### src/rtl/decoder2x4_pipe_pkg.sv
// Shared defaults and occupancy encoding for the pipelined 2-to-4 decoder.
package decoder2x4_pipe_pkg;

    localparam int unsigned CODE_W_DEF = 2;
    localparam int unsigned CNT_W_DEF  = 8;

    typedef enum logic [1:0] {
        EMPTY = 2'd0,
        ONE   = 2'd1,
        FULL  = 2'd2
    } occ_e;

endpackage

### src/rtl/decoder2x4_pipe_sat_counter.sv
// Saturating up-counter with synchronous clear; clear has priority over increment.
module sat_counter #(
    parameter int unsigned CNT_W = 8
) (
    input  logic             clk,
    input  logic             rst_n,
    input  logic             inc,
    input  logic             clr,
    output logic [CNT_W-1:0] cnt
);

    always_ff @(posedge clk or negedge rst_n) begin
        if (!rst_n) begin
            cnt <= '0;
        end else if (clr) begin
            cnt <= '0;
        end else if (inc && (cnt != '1)) begin
            cnt <= cnt + CNT_W'(1);
        end
    end

endmodule

### src/rtl/decoder2x4_pipe.sv
// Registered binary-to-one-hot decoder with a 2-entry skid buffer and
// per-line saturating hit counters.
module decoder2x4_pipe
    import decoder2x4_pipe_pkg::*;
#(
    parameter  int unsigned CODE_W = CODE_W_DEF,
    parameter  int unsigned CNT_W  = CNT_W_DEF,
    localparam int unsigned LINES  = 2**CODE_W
) (
    input  logic                   clk,
    input  logic                   rst_n,
    input  logic                   in_valid,
    output logic                   in_ready,
    input  logic [CODE_W-1:0]      in_code,
    input  logic                   in_en,
    output logic                   out_valid,
    input  logic                   out_ready,
    output logic [LINES-1:0]       out_onehot,
    input  logic                   cnt_clr,
    output logic [LINES*CNT_W-1:0] hit_cnt
);

    occ_e             state_q;
    occ_e             state_d;
    logic [LINES-1:0] out_reg;
    logic [LINES-1:0] skid_reg;
    logic [LINES-1:0] pattern;
    logic             skid_valid;
    logic             accept;
    logic             emit;

    function automatic logic [LINES-1:0] decode(input logic [CODE_W-1:0] code,
                                                input logic              en);
        logic [LINES-1:0] p;
        p = '0;
        if (en) p[code] = 1'b1;
        return p;
    endfunction

    assign pattern = decode(in_code, in_en);

    always_ff @(posedge clk or negedge rst_n) begin
        if (!rst_n) begin
            state_q <= EMPTY;
        end else begin
            state_q <= state_d;
        end
    end

    always_comb begin
        state_d = state_q;
        unique case (state_q)
            EMPTY: if (accept) state_d = ONE;
            ONE: begin
                if (accept && !emit)      state_d = FULL;
                else if (!accept && emit) state_d = EMPTY;
            end
            FULL:    if (emit) state_d = ONE;
            default: state_d = EMPTY;
        endcase
    end

    // Handshake flags decode only the state register, so in_ready never
    // depends combinationally on out_ready.
    always_comb begin
        out_valid  = (state_q != EMPTY);
        skid_valid = (state_q == FULL);
        in_ready   = !skid_valid;
        accept     = in_valid && !skid_valid;
        emit       = out_valid && out_ready;
        out_onehot = out_reg;
    end

    always_ff @(posedge clk or negedge rst_n) begin
        if (!rst_n) begin
            out_reg  <= '0;
            skid_reg <= '0;
        end else begin
            unique case (state_q)
                EMPTY: if (accept) out_reg <= pattern;
                ONE: begin
                    if (accept && emit)  out_reg  <= pattern;
                    else if (accept)     skid_reg <= pattern;
                end
                FULL:    if (emit) out_reg <= skid_reg;
                default: ;
            endcase
        end
    end

    for (genvar i = 0; i < LINES; i++) begin : g_cnt
        sat_counter #(.CNT_W(CNT_W)) u_cnt (
            .clk   (clk),
            .rst_n (rst_n),
            .inc   (emit && out_reg[i]),
            .clr   (cnt_clr),
            .cnt   (hit_cnt[i*CNT_W +: CNT_W])
        );
    end

endmodule
### config.mk
export PLATFORM = asap7
export DESIGN_NAME = decoder2x4_pipe
export DESIGN_NICKNAME = d
export VERILOG_FILES = /design/src/rtl/decoder2x4_pipe_pkg.sv /design/src/rtl/decoder2x4_pipe_sat_counter.sv /design/src/rtl/decoder2x4_pipe.sv
export SDC_FILE = /design/constraint.sdc
export NUM_CORES = 1
export LEC_CHECK = 0
export ABC_CLOCK_PERIOD_IN_PS = 350
export BUFFER_PORTS_ARGS = -buffer_cell BUFx3_ASAP7_75t_R
export CAP_MARGIN = 20
export CORE_MARGIN = 1.5
export CORE_UTILIZATION = 50
export CORNER = TC
export CTS_CLUSTER_SIZE = 40
export DETAILED_ROUTE_END_ITERATION = 10
export HOLD_SLACK_MARGIN = 10.0
export PLACE_DENSITY = 0.79
export SLEW_MARGIN = 20
export SYNTH_ARGS = -nofsm -noshare
export SYNTH_HDL_FRONTEND = slang
export SYNTH_SLANG_ARGS = --single-unit
### constraint.sdc
# times in ps, capacitances in fF
create_clock -name clk -period 350 [get_ports clk]
set_input_delay 70 -clock clk [delete_from_list [all_inputs] [get_ports clk]]
set_output_delay 70 -clock clk [all_outputs]
set_load 0.5 [all_outputs]
Word level (Yosys, flattened, before mapping) --
Cells that the tools add are included.
Storage, ports and cells: RAM bits 0, flip-flop bits (word level) 42, ROM bits 0, latch bits 0, word-level logic and storage cells 71, input port bits 8, memories kept 0, output and inout bits 38
Cells by class: multipliers 0, reduce and logical (&&, ||, !) cells 27, add/sub/neg operators 4, divide/modulo/power cells 0, order comparisons 2, equal/unequal tests 10, shifts and indexed selects 0, muxes and demuxes 20, bitwise gates (word level) 1
Operators by type and width (number):
- $mux W8 | 8
- $add A8 B1 Y8 const B | 4
- $ne A8 B8 Y1 const B | 4
- $mux W4 | 4
- $logic_and A1 B1 Y1 | 14
- $pmux W4 S3 | 1
- $reduce_bool A2 Y1 | 5
- $mux W2 | 4
- $pmux W2 S3 | 1
- $reduce_and A3 Y1 | 2
- $ne A2 B2 Y1 const B | 2
- $reduce_and A4 Y1 | 1
- $logic_not A1 Y1 | 3
- $lt A2 B3 Y1 const B | 1
- $ne A3 B3 Y1 const B | 1
- $reduce_bool A3 Y1 | 1
- $demux W1 S2 | 1
- $eq A2 B1 Y1 const B | 1
- $eq A2 B2 Y1 const B | 1
- $ge A2 B1 Y1 const B | 1
- $logic_not A2 Y1 | 1
- $ne A2 B1 Y1 const B | 1
- $mux W1 | 1
- $not A1 Y1 | 1

Longest topological paths before layout --
Gate-level depths: netlist (run 1).
word-level depth 8, gate-level depth with buffers 6, depth with buffers taken out 5

Modules after synthesis --
Synthesis (run 1) repeated with hierarchy kept, for this count alone.
Unflattened totals: cells, all modules 264, area total of the unflattened synthesis 36.158 sq um
Modules (own cells, without submodules):
- sat_counter | cells each 47, sequential area each 3.033 sq um, instances 4, area an instance 6.663 sq um
- decoder2x4_pipe | cells each 76, sequential area each 3.791 sq um, instances 1, area an instance 9.506 sq um

Worst setup path before layout (run 1) --
Ideal clock, no wire load.
kind reg2reg, from register g_cnt[0].u_cnt.cnt[4], to register g_cnt[0].u_cnt.cnt[6], setup time 24.5 ps, path slack 93.4 ps, buffers on the path 0, required time 325.5 ps, clock period less this slack 256.6 ps, arrival time 232.1 ps, stages on the path, launching flop included 5, cell sequence DFFASRHQNx1 OR5x1 OR2x2 OR5x1 OAI21x1
On the way: cells in the longest elaborated chain, start to end 3, elaborated cells on any way between the ends 6, classes of those cells 1 x add/sub; 1 x eq/ne; 2 x mux; 2 x reduce/logical
Ends and longest elaborated chain:
- start, declared | RTL line decoder2x4_pipe_sat_counter.sv:9 | output logic [CNT_W-1:0] cnt
- start signal, assigned | RTL line decoder2x4_pipe_sat_counter.sv:18 | cnt <= cnt + CNT_W'(1);
- $add A8 B1 Y8 / $ne A8 B8 Y1 (equally long branches) | RTL line decoder2x4_pipe_sat_counter.sv:18, decoder2x4_pipe_sat_counter.sv:17
- $mux W8 / $logic_and A1 B1 Y1 (equally long branches) | RTL line decoder2x4_pipe_sat_counter.sv:17 | end else if (inc && (cnt != '1)) begin
- $mux W8 / $reduce_bool A2 Y1 (equally long branches)
Several ways; a longest one is shown, not always the timed one. The select of a mux whose other input is x is not followed. A chain may end at the register's enable or synchronous reset.

Final worst setup path (run 1) --
from register state_q[1], to output port in_ready
On the way: cells in the longest elaborated chain, start to end 2
Ends and longest elaborated chain:
- start, declared | RTL line decoder2x4_pipe.sv:23 | occ_e state_q;
- start signal, assigned | RTL line decoder2x4_pipe.sv:46 | state_q <= state_d;
- $eq A2 B2 Y1 | RTL line decoder2x4_pipe.sv:67 | skid_valid = (state_q == FULL);
- $logic_not A1 Y1 | RTL line decoder2x4_pipe.sv:68 | in_ready = !skid_valid;
- end, declared | RTL line decoder2x4_pipe.sv:13 | output logic in_ready,
No other way between the ends.

==> results of run 1 <==
==> Yosys cell counts <==
cell and count:
INVx1 46, DFFASRHQNx1 42, AND3x1 19, AO21x1 18
OR4x1 18, OAI21x1 16, OR3x1 14, NOR2x1 10
OA21x2 10, NAND2x1 9, OA211x2 9, BUFx2 7
OR5x1 7, AOI211x1 6, OR2x2 6, AND2x2 5
AND4x1 4, AND5x1 4, AOI21x1 3, BUFx6f 3
NOR3x1 2, AND2x4 1, AND3x2 1, AND5x2 1
AO21x2 1, AO22x1 1, INVx4 1, NOR2x2 1
OA22x2 1, TIEHIx1 1
==> per-layer routing <==
layer / up-vias / GRT usage [%] / share of wire [%]
M3: 213 / 14.0 / 49
M1: 1070 / - / -
M7: - / 0 / 0
M6: 0 / 0 / 0
M2: 1598 / 15.8 / 37
M4: 29 / 2.17 / 10
M5: 0 / 1.66 / 3.0
==> power breakdown <==
| part | total (uW) | switching, uW | internal (uW) |
|---|---|---|---|
| Sequential | 115 | 14.0 | 101 |
| Combinational | 78.1 | 44.2 | 33.9 |
| Clock | 69.7 | 51.0 | 18.7 |
| Total | 263 | 109 | 153 |
==> cell type report <==
type	count	area share, %
clock buffers	5	0.832
clock inverters	3	0.566
inverters	47	4.79
multi-input cells	167	39.6
flip-flops and latches	42	36.3
well taps	62	4.13
tie cells	42	4.19
repair buffers	48	9.58
==> per-stage QoR <==
stage | cells | hold slack, ps | setup slack (ps) | power [uW]
after floorplan | 308 | 48.8 | 93.4 | 175
after CTS | 416 | 25.4 | 32.3 | 264
after global routing | 416 | 23.2 | 18.5 | 273
final | 416 | 21.9 | 34.2 | 263
after global placement | 408 | 59.1 | 82.7 | 194
after detailed placement | 408 | 60.7 | 79.8 | 196
==> final timing paths <==
kind | startpoint | cells past startpoint | end
min in group clk | cnt_clr | 2 | g_cnt[3].u_cnt.cnt[7]$_DFFE_PN0P_
max in group asynchronous | rst_n | 1 | g_cnt[0].u_cnt.cnt[1]$_DFFE_PN0P_
setup / recovery | state_q[1]$_DFFE_PN0P_ | 3 | in_ready
hold / removal | rst_n | 1 | g_cnt[2].u_cnt.cnt[2]$_DFFE_PN0P_
setup reg to reg | g_cnt[3].u_cnt.cnt[1]$_DFFE_PN0P_ | 4 | g_cnt[3].u_cnt.cnt[6]$_DFFE_PN0P_
hold reg to reg | g_cnt[0].u_cnt.cnt[7]$_DFFE_PN0P_ | 1 | g_cnt[0].u_cnt.cnt[7]$_DFFE_PN0P_
==> cells by family after synthesis <==
| group | share of synthesized area [%] |
|---|---|
| other cells | 0.120 |
| buf+inv | 8.38 |
| compound gates | 20.1 |
| simple gates | 27.6 |
| flops | 43.8 |
==> reports/results.ini, run 1 <==
[yosys]
synth_seq_cells = 42
syn-cell-area_um2 = 36.3
synth_area_leaders = DFFASRHQNx1 44%, INVx1 5.5%, OAI21x1 5.1%
yosys.area.top_type = DFFASRHQNx1
syn_inst = 267
avgSynthCellArea_um2 = 0.136
synth_cell_types = 30
yosysWarnings = 1
synth.top_cell.area_share_pct = 43.8
synth_seq_area_share_pct = 43.8

[cts]
cts_tree = built
cts.sinks = 42
cts_buffers = 5
clk_path_buf_depth = 2
post_cts_resized = 0
postCtsSetupBuffers = 0
ctsHtreeMaxLevel = 2
cts.clk_slew.worst_paths_ps = 42
root_buffer = BUFx2
insertion_delay_ps = 58
cts_hold_buf = 0

[power]
vdd_drop_max_mv = 2.25
leakagePower_uw = 0.0332
p_per_area_nw_per_um2 = 5990

[layout]
final_common_cell = BUFx3
largest_register_ffs = 32
design_area_um2 = 43.8
fill_cells = 413
nets = 361
drive_gt1_share_pct = 26.3
seq_area_um2 = 15.9
syn_to_final_growth_pct = 20.5
diodes = 0
final_cell_mix = 48 x BUFx3, 46 x INVx1, 42 x DFFASRHQNx1, 42 x TIEHIx1, 19 x AND3x1
multi_input_area_um2 = 17.3
utilization_pct = 61.7

[route]
antenna_left = 0
wl_m4_um = 76
vias = 2910
drtIter0Drc = 81
drc = 0
m3_length_um = 368
routed_wl_um = 745
m2_length_um = 277
wire_per_inst_um = 1.79
vias_per_cell = 7.00
dr.pass1.iters = 2

[die]
start_util_pct = 51.2
rows = 31
die_h_um = 11.5
placeableCoreArea_um2 = 71.0
die-area_um2 = 133
fp.dieW_um = 11.5
io_pins = 46

[setup_path]
cp.arrival_ps = 246
critical_path.max_fanout = 7
critPathKind = reg2out
r2r_setup_slack_ps = 78
crit_buf_inv = 2
cpPeakStageDelay_ps = 91
critPathSlowestCell = DFFASRHQNx1
crit_family = flip-flops
crit_chain = INVx1, NAND2x1, BUFx3
cp-end-kind = output port
crit_path_start_kind = flip-flop
crit_required_ps = 280

[sta]
finalHoldViolCount = 0
setup_viol = 0
fin_tns_setup_ps = 0
fin_crit_sh_pct = 90.2
rsz0062_at_grt = false
tightest_slew_ps = 129
finalClockSkew_ps = 5.90
slew_viol_final = 0
slew_headroom_pct = 59.6
min_period_ps = 316
clock.fmax_ghz = 3.17

[run]
maxCapViolCount = 0

[global_route]
grt_pass1_wl_um = 1250
gr-total-overflow = 0
grt_pass1_vias = 2624
grt_usage_pct = 6.92
grt_max_degree = 43

[hold_path]
hp-class = in2async

[placed_design]
portBuffers = 45
dp_hpwl_um = 555
place_congestion = 0.563
placed_area_um2 = 43.2

[outcome]
outcome = complete, no violations

(Power assumes the default switching activity.)
==> inputs of run 2 (changes only) <==
--- a/config.mk
+++ b/config.mk
@@ -9,12 +9,12 @@
 export BUFFER_PORTS_ARGS = -buffer_cell BUFx3_ASAP7_75t_R
 export CAP_MARGIN = 20
 export CORE_MARGIN = 1.5
-export CORE_UTILIZATION = 50
+export CORE_UTILIZATION = 35
 export CORNER = TC
 export CTS_CLUSTER_SIZE = 40
 export DETAILED_ROUTE_END_ITERATION = 10
 export HOLD_SLACK_MARGIN = 10.0
-export PLACE_DENSITY = 0.79
+export PLACE_DENSITY = 0.61
 export SLEW_MARGIN = 20
 export SYNTH_ARGS = -nofsm -noshare
 export SYNTH_HDL_FRONTEND = slang
==> reports/results.ini, run 2 (synthesis gave the netlist of run 1 again) <==
[outcome]
outcome = complete, no violations

[placed_design]
dp_hpwl_um = 578  ; +4.2%
place_congestion = 0.517  ; -8.1%
placed_area_um2 = 43.6  ; +0.81%
portBuffers = 45  ; unchanged

[cts]
cts.sinks = 42  ; unchanged
insertion_delay_ps = 56  ; -2 ps
post_cts_resized = 0  ; unchanged
postCtsSetupBuffers = 0  ; unchanged
cts_hold_buf = 0  ; unchanged
cts_tree = built
clk_path_buf_depth = 2  ; unchanged
cts.clk_slew.worst_paths_ps = 40  ; -2 ps
ctsHtreeMaxLevel = 2  ; unchanged
root_buffer = BUFx2
cts_buffers = 5  ; unchanged

[route]
antenna_left = 0  ; unchanged
drtIter0Drc = 42  ; -48%
wire_per_inst_um = 1.79  ; about the same
drc = 0  ; unchanged
dr.pass1.iters = 2  ; unchanged
vias_per_cell = 6.58  ; -5.9%
vias = 2818  ; -3.2%
routed_wl_um = 766  ; +2.8%

[setup_path]
cp.arrival_ps = 247  ; +2 ps
crit_required_ps = 280  ; about the same
critPathKind = reg2out
cp-end-kind = output port
crit_path_start_kind = flip-flop
r2r_setup_slack_ps = 73  ; -5 ps
critical_path.max_fanout = 7  ; unchanged

[die]
start_util_pct = 35.8  ; -15 points
placeableCoreArea_um2 = 101  ; +43%
fp.dieW_um = 13.2  ; +14%
rows = 37  ; +19%
die-area_um2 = 174  ; +31%
io_pins = 46  ; unchanged
die_h_um = 13.2  ; +14%

[power]
vdd_drop_max_mv = 2.03  ; -10%
leakagePower_uw = 0.0333  ; +0.33%
p_per_area_nw_per_um2 = 6050  ; +1.0%

[run]
maxCapViolCount = 0  ; unchanged

[global_route]
grt_pass1_wl_um = 1240  ; -1.1%
grt_usage_pct = 5.29  ; -1.6 points
gr-total-overflow = 0  ; unchanged
grt_pass1_vias = 2531  ; -3.5%
grt_max_degree = 43  ; unchanged

[sta]
clock.fmax_ghz = 3.15  ; -0.53%
finalHoldViolCount = 0  ; unchanged
slew_viol_final = 0  ; unchanged
fin_tns_setup_ps = 0  ; unchanged
tightest_slew_ps = 135  ; +5.28 ps
min_period_ps = 317  ; +1.67 ps
finalClockSkew_ps = 5.11  ; -0.792 ps
slew_headroom_pct = 57.9  ; -1.6 points
setup_viol = 0  ; unchanged
fin_crit_sh_pct = 90.7  ; +0.48 points
rsz0062_at_grt = false

[layout]
final_common_cell = BUFx3
largest_register_ffs = 32  ; unchanged
drive_gt1_share_pct = 26.3  ; unchanged
seq_area_um2 = 15.9  ; unchanged
diodes = 0  ; unchanged
design_area_um2 = 44.2  ; +0.97%
nets = 361  ; unchanged
fill_cells = 552  ; +34%
final_cell_mix = 48 x BUFx3, 46 x INVx1, 42 x DFFASRHQNx1, 42 x TIEHIx1, 19 x AND3x1
syn_to_final_growth_pct = 21.7
multi_input_area_um2 = 17.3  ; unchanged

[hold_path]
hp-class = in2async

-- run 2: path summary, 6_finish.rpt --
path,start,to,cells past startpoint
max in group asynchronous,rst_n,skid_reg[1]$_DFFE_PN0P_,1
worst min-delay path,rst_n,g_cnt[1].u_cnt.cnt[6]$_DFFE_PN0P_,1
min in group clk,cnt_clr,g_cnt[3].u_cnt.cnt[7]$_DFFE_PN0P_,2
worst min register to register,g_cnt[0].u_cnt.cnt[7]$_DFFE_PN0P_,g_cnt[0].u_cnt.cnt[7]$_DFFE_PN0P_,1
worst max register to register,state_q[1]$_DFFE_PN0P_,g_cnt[2].u_cnt.cnt[5]$_DFFE_PN0P_,5
worst max-delay path,state_q[1]$_DFFE_PN0P_,in_ready,3
-- run 2: layout make-up --
cell class,instances,area share (%)
multi-input cells,167,39.2
clock buffers,6,1.22
clock inverters,2,0.330
flip-flops and latches,42,36.0
well taps,74,4.88
inverters,47,4.75
repair buffers,48,9.49
tie cells,42,4.15
-- run 2: metal layers --
| layer | GRT usage (%) | part of all wire [%] | wire length, um |
|---|---|---|---|
| M3 | 10.4 | 49 | 376 |
| M4 | 1.88 | 7.4 | 57 |
| M7 | 0 | 0 | 0 |
| M6 | 0 | 0 | 0 |
| M2 | 12.2 | 41 | 313 |
| M5 | 1.27 | 2.3 | 18 |
-- run 2: metrics by stage --
step | hold slack [ps] | total power (uW) | util (%) | setup slack [ps] | cells
final | 24.2 | 268 | 43.6 | 32.6 | 428
after global routing | 26.2 | 280 | 43.6 | 20.1 | 428
after CTS | 27.3 | 270 | 43.6 | 31.2 | 428
after detailed placement | 59.8 | 196 | 42.9 | 80.0 | 420
after global placement | 60.2 | 196 | 42.9 | 82.1 | 420
after floorplan | 48.8 | 175 | - | 93.4 | 308
-- run 2: where the power goes --
group | total (uW) | internal [uW] | switching, uW
registers | 114 | 101 | 13.7
clock network | 75.4 | 26.5 | 48.9
logic | 77.8 | 33.9 | 43.9
-- run 2: critical path, cell delays in order (launching register included) --
cell	delay, ps
DFFASRHQNx1	90
INVx1	34
NAND2x1	39
BUFx3	27
==> inputs of run 3 (changes only) <==
--- a/config.mk
+++ b/config.mk
@@ -8,6 +8,7 @@
 export ABC_CLOCK_PERIOD_IN_PS = 350
 export BUFFER_PORTS_ARGS = -buffer_cell BUFx3_ASAP7_75t_R
 export CAP_MARGIN = 20
+export CORE_ASPECT_RATIO = 0.9
 export CORE_MARGIN = 1.5
 export CORE_UTILIZATION = 35
 export CORNER = TC
==> reports/results.ini, run 3 (synthesis gave the netlist of run 1 again) <==
[route]
vias_per_cell = 6.75  ; +2.5%
m3_length_um = 369  ; -1.9%
routed_wl_um = 763  ; -0.39%
vias = 2855  ; +1.3%
antenna_left = 0  ; unchanged
wl_m4_um = 65  ; +14%
drc = 0  ; unchanged
drtIter0Drc = 58  ; +38%
highest_layer = M5
m2_length_um = 310  ; -0.96%
dr.pass1.iters = 4  ; +2
wire_per_inst_um = 1.80  ; +0.79%

[setup_path]
crit_buf_inv = 2  ; unchanged
critical_path.max_fanout = 7  ; unchanged
crit_required_ps = 280  ; about the same
critPathSlowestCell = DFFASRHQNx1
cp.arrival_ps = 242  ; -5 ps
critPathKind = reg2out
crit_family = flip-flops
cpPeakStageDelay_ps = 86  ; -5 ps
crit_chain = INVx1, NAND2x1, BUFx3
cp-end-kind = output port
crit_path_start_kind = flip-flop

[global_route]
grt_pass1_vias = 2525  ; -0.24%
grt_pass1_wl_um = 1210  ; -2.3%
grt_max_degree = 43  ; unchanged
gr-total-overflow = 0  ; unchanged
grt_usage_pct = 5.18  ; -0.10 points

[sta]
slew_headroom_pct = 59.0  ; +1.0 points
finalClockSkew_ps = 3.72  ; -1.38 ps
finalHoldViolCount = 0  ; unchanged
holdWs_ps = 25.8  ; +1.60 ps
slew_viol_final = 0  ; unchanged
setup_viol = 0  ; unchanged
clock.fmax_ghz = 3.20  ; +1.7%
tightest_slew_ps = 131  ; -3.33 ps
fin_crit_sh_pct = 89.2  ; -1.5 points
min_period_ps = 312  ; -5.22 ps
fin_tns_setup_ps = 0  ; unchanged
rsz0062_at_grt = false

[run]
maxCapViolCount = 0  ; unchanged

[placed_design]
dp_hpwl_um = 572  ; -1.2%
place_congestion = 0.555  ; +7.3%
portBuffers = 45  ; unchanged

[layout]
final_common_cell = BUFx3
drive_gt1_share_pct = 26.1  ; -0.21 points
seq_area_um2 = 15.9  ; unchanged
diodes = 0  ; unchanged
utilization_pct = 43.9  ; +0.24 points
nets = 360  ; -0.28%
largest_register_ffs = 32  ; unchanged
syn_to_final_growth_pct = 21.9
multi_input_area_um2 = 17.3  ; unchanged
fill_cells = 541  ; -2.0%
final_cell_mix = 47 x BUFx3, 46 x INVx1, 42 x DFFASRHQNx1, 42 x TIEHIx1, 19 x AND3x1

[power]
p_per_area_nw_per_um2 = 6510  ; +7.6%
vdd_drop_max_mv = 2.78  ; +37%
leakagePower_uw = 0.0337  ; +1.1%
total_power_uw = 289  ; +7.8%

[die]
rows = 35  ; -5.4%
fp.dieW_um = 13.7  ; +4.2%
die-area_um2 = 174  ; about the same
io_pins = 46  ; unchanged
die_h_um = 12.7  ; -4.0%
placeableCoreArea_um2 = 101  ; -0.37%
start_util_pct = 36.0  ; +0.13 points

[cts]
cts.clk_slew.worst_paths_ps = 25  ; -16 ps
cts.sinks = 42  ; unchanged
cts_buffers = 5  ; unchanged
root_buffer = BUFx4
insertion_delay_ps = 56  ; about the same
post_cts_resized = 0  ; unchanged
cts_tree = built
postCtsSetupBuffers = 0  ; unchanged
clk_path_buf_depth = 2  ; unchanged
ctsHtreeMaxLevel = 2  ; unchanged
cts_hold_buf = 0  ; unchanged

[hold_path]
hp-class = in2async

[outcome]
outcome = complete, no violations

## run 3: cell count changes in the layout (fill, tap and decap cells not counted), sizes merged
cell	change
INV	-2
BUF	+1
## run 3: power breakdown
part	total (uW)	leakage (uW)	switching, uW	internal (uW)
registers	115	0.00615	13.8	101
clock network	95.6	0.00121	45.5	50.1
logic	77.8	0.0263	44.0	33.7
total	289	0.0337	103	185
## run 3: path summary, 6_finish.rpt
check / from / endpoint / slack [ps] / depth (start not counted)
max: state_q[1]$_DFFE_PN0P_ / in_ready / 38 / 3
min: rst_n / g_cnt[1].u_cnt.cnt[3]$_DFFE_PN0P_ / 26 / 1
max reg2reg: g_cnt[3].u_cnt.cnt[0]$_DFFE_PN0P_ / g_cnt[3].u_cnt.cnt[6]$_DFFE_PN0P_ / 77 / 4
min reg2reg: g_cnt[0].u_cnt.cnt[7]$_DFFE_PN0P_ / g_cnt[0].u_cnt.cnt[7]$_DFFE_PN0P_ / 59 / 1
max in group asynchronous: rst_n / g_cnt[0].u_cnt.cnt[4]$_DFFE_PN0P_ / 290 / 1
min in group clk: out_ready / state_q[1]$_DFFE_PN0P_ / 35 / 2
## run 3: layout make-up
cell class	count	share of cell area (%)
clock buffers	8	2.17
inverters	47	4.74
multi-input cells	167	39.1
flip-flops and latches	42	35.9
well taps	70	4.61
tie cells	42	4.15
repair buffers	47	9.28
## run 3: per-stage QoR
stage	instance area (um2)	worst slack, ps	instances
6_report	44.3	37.8	423
5_1_grt	44.3	29.0	423
3_3_place_gp	43.3	53.7	415
3_5_place_dp	43.3	50.7	415
4_1_cts	44.3	38.3	423
2_1_floorplan	38.1	93.4	308
## run 3: worst register-to-register path: cells and delay by family (launching register included)
family,cells,stage delay (ps)
AND/OR/NAND/NOR,4,176
flip-flops,1,83
## run 3: routing by layer
metal  vias up  track usage [%]
M1        1068                -
M2        1591             11.9
M3         167             10.4
M4          29             1.89
M5           0             1.07
M6           0                0
M7           -                0
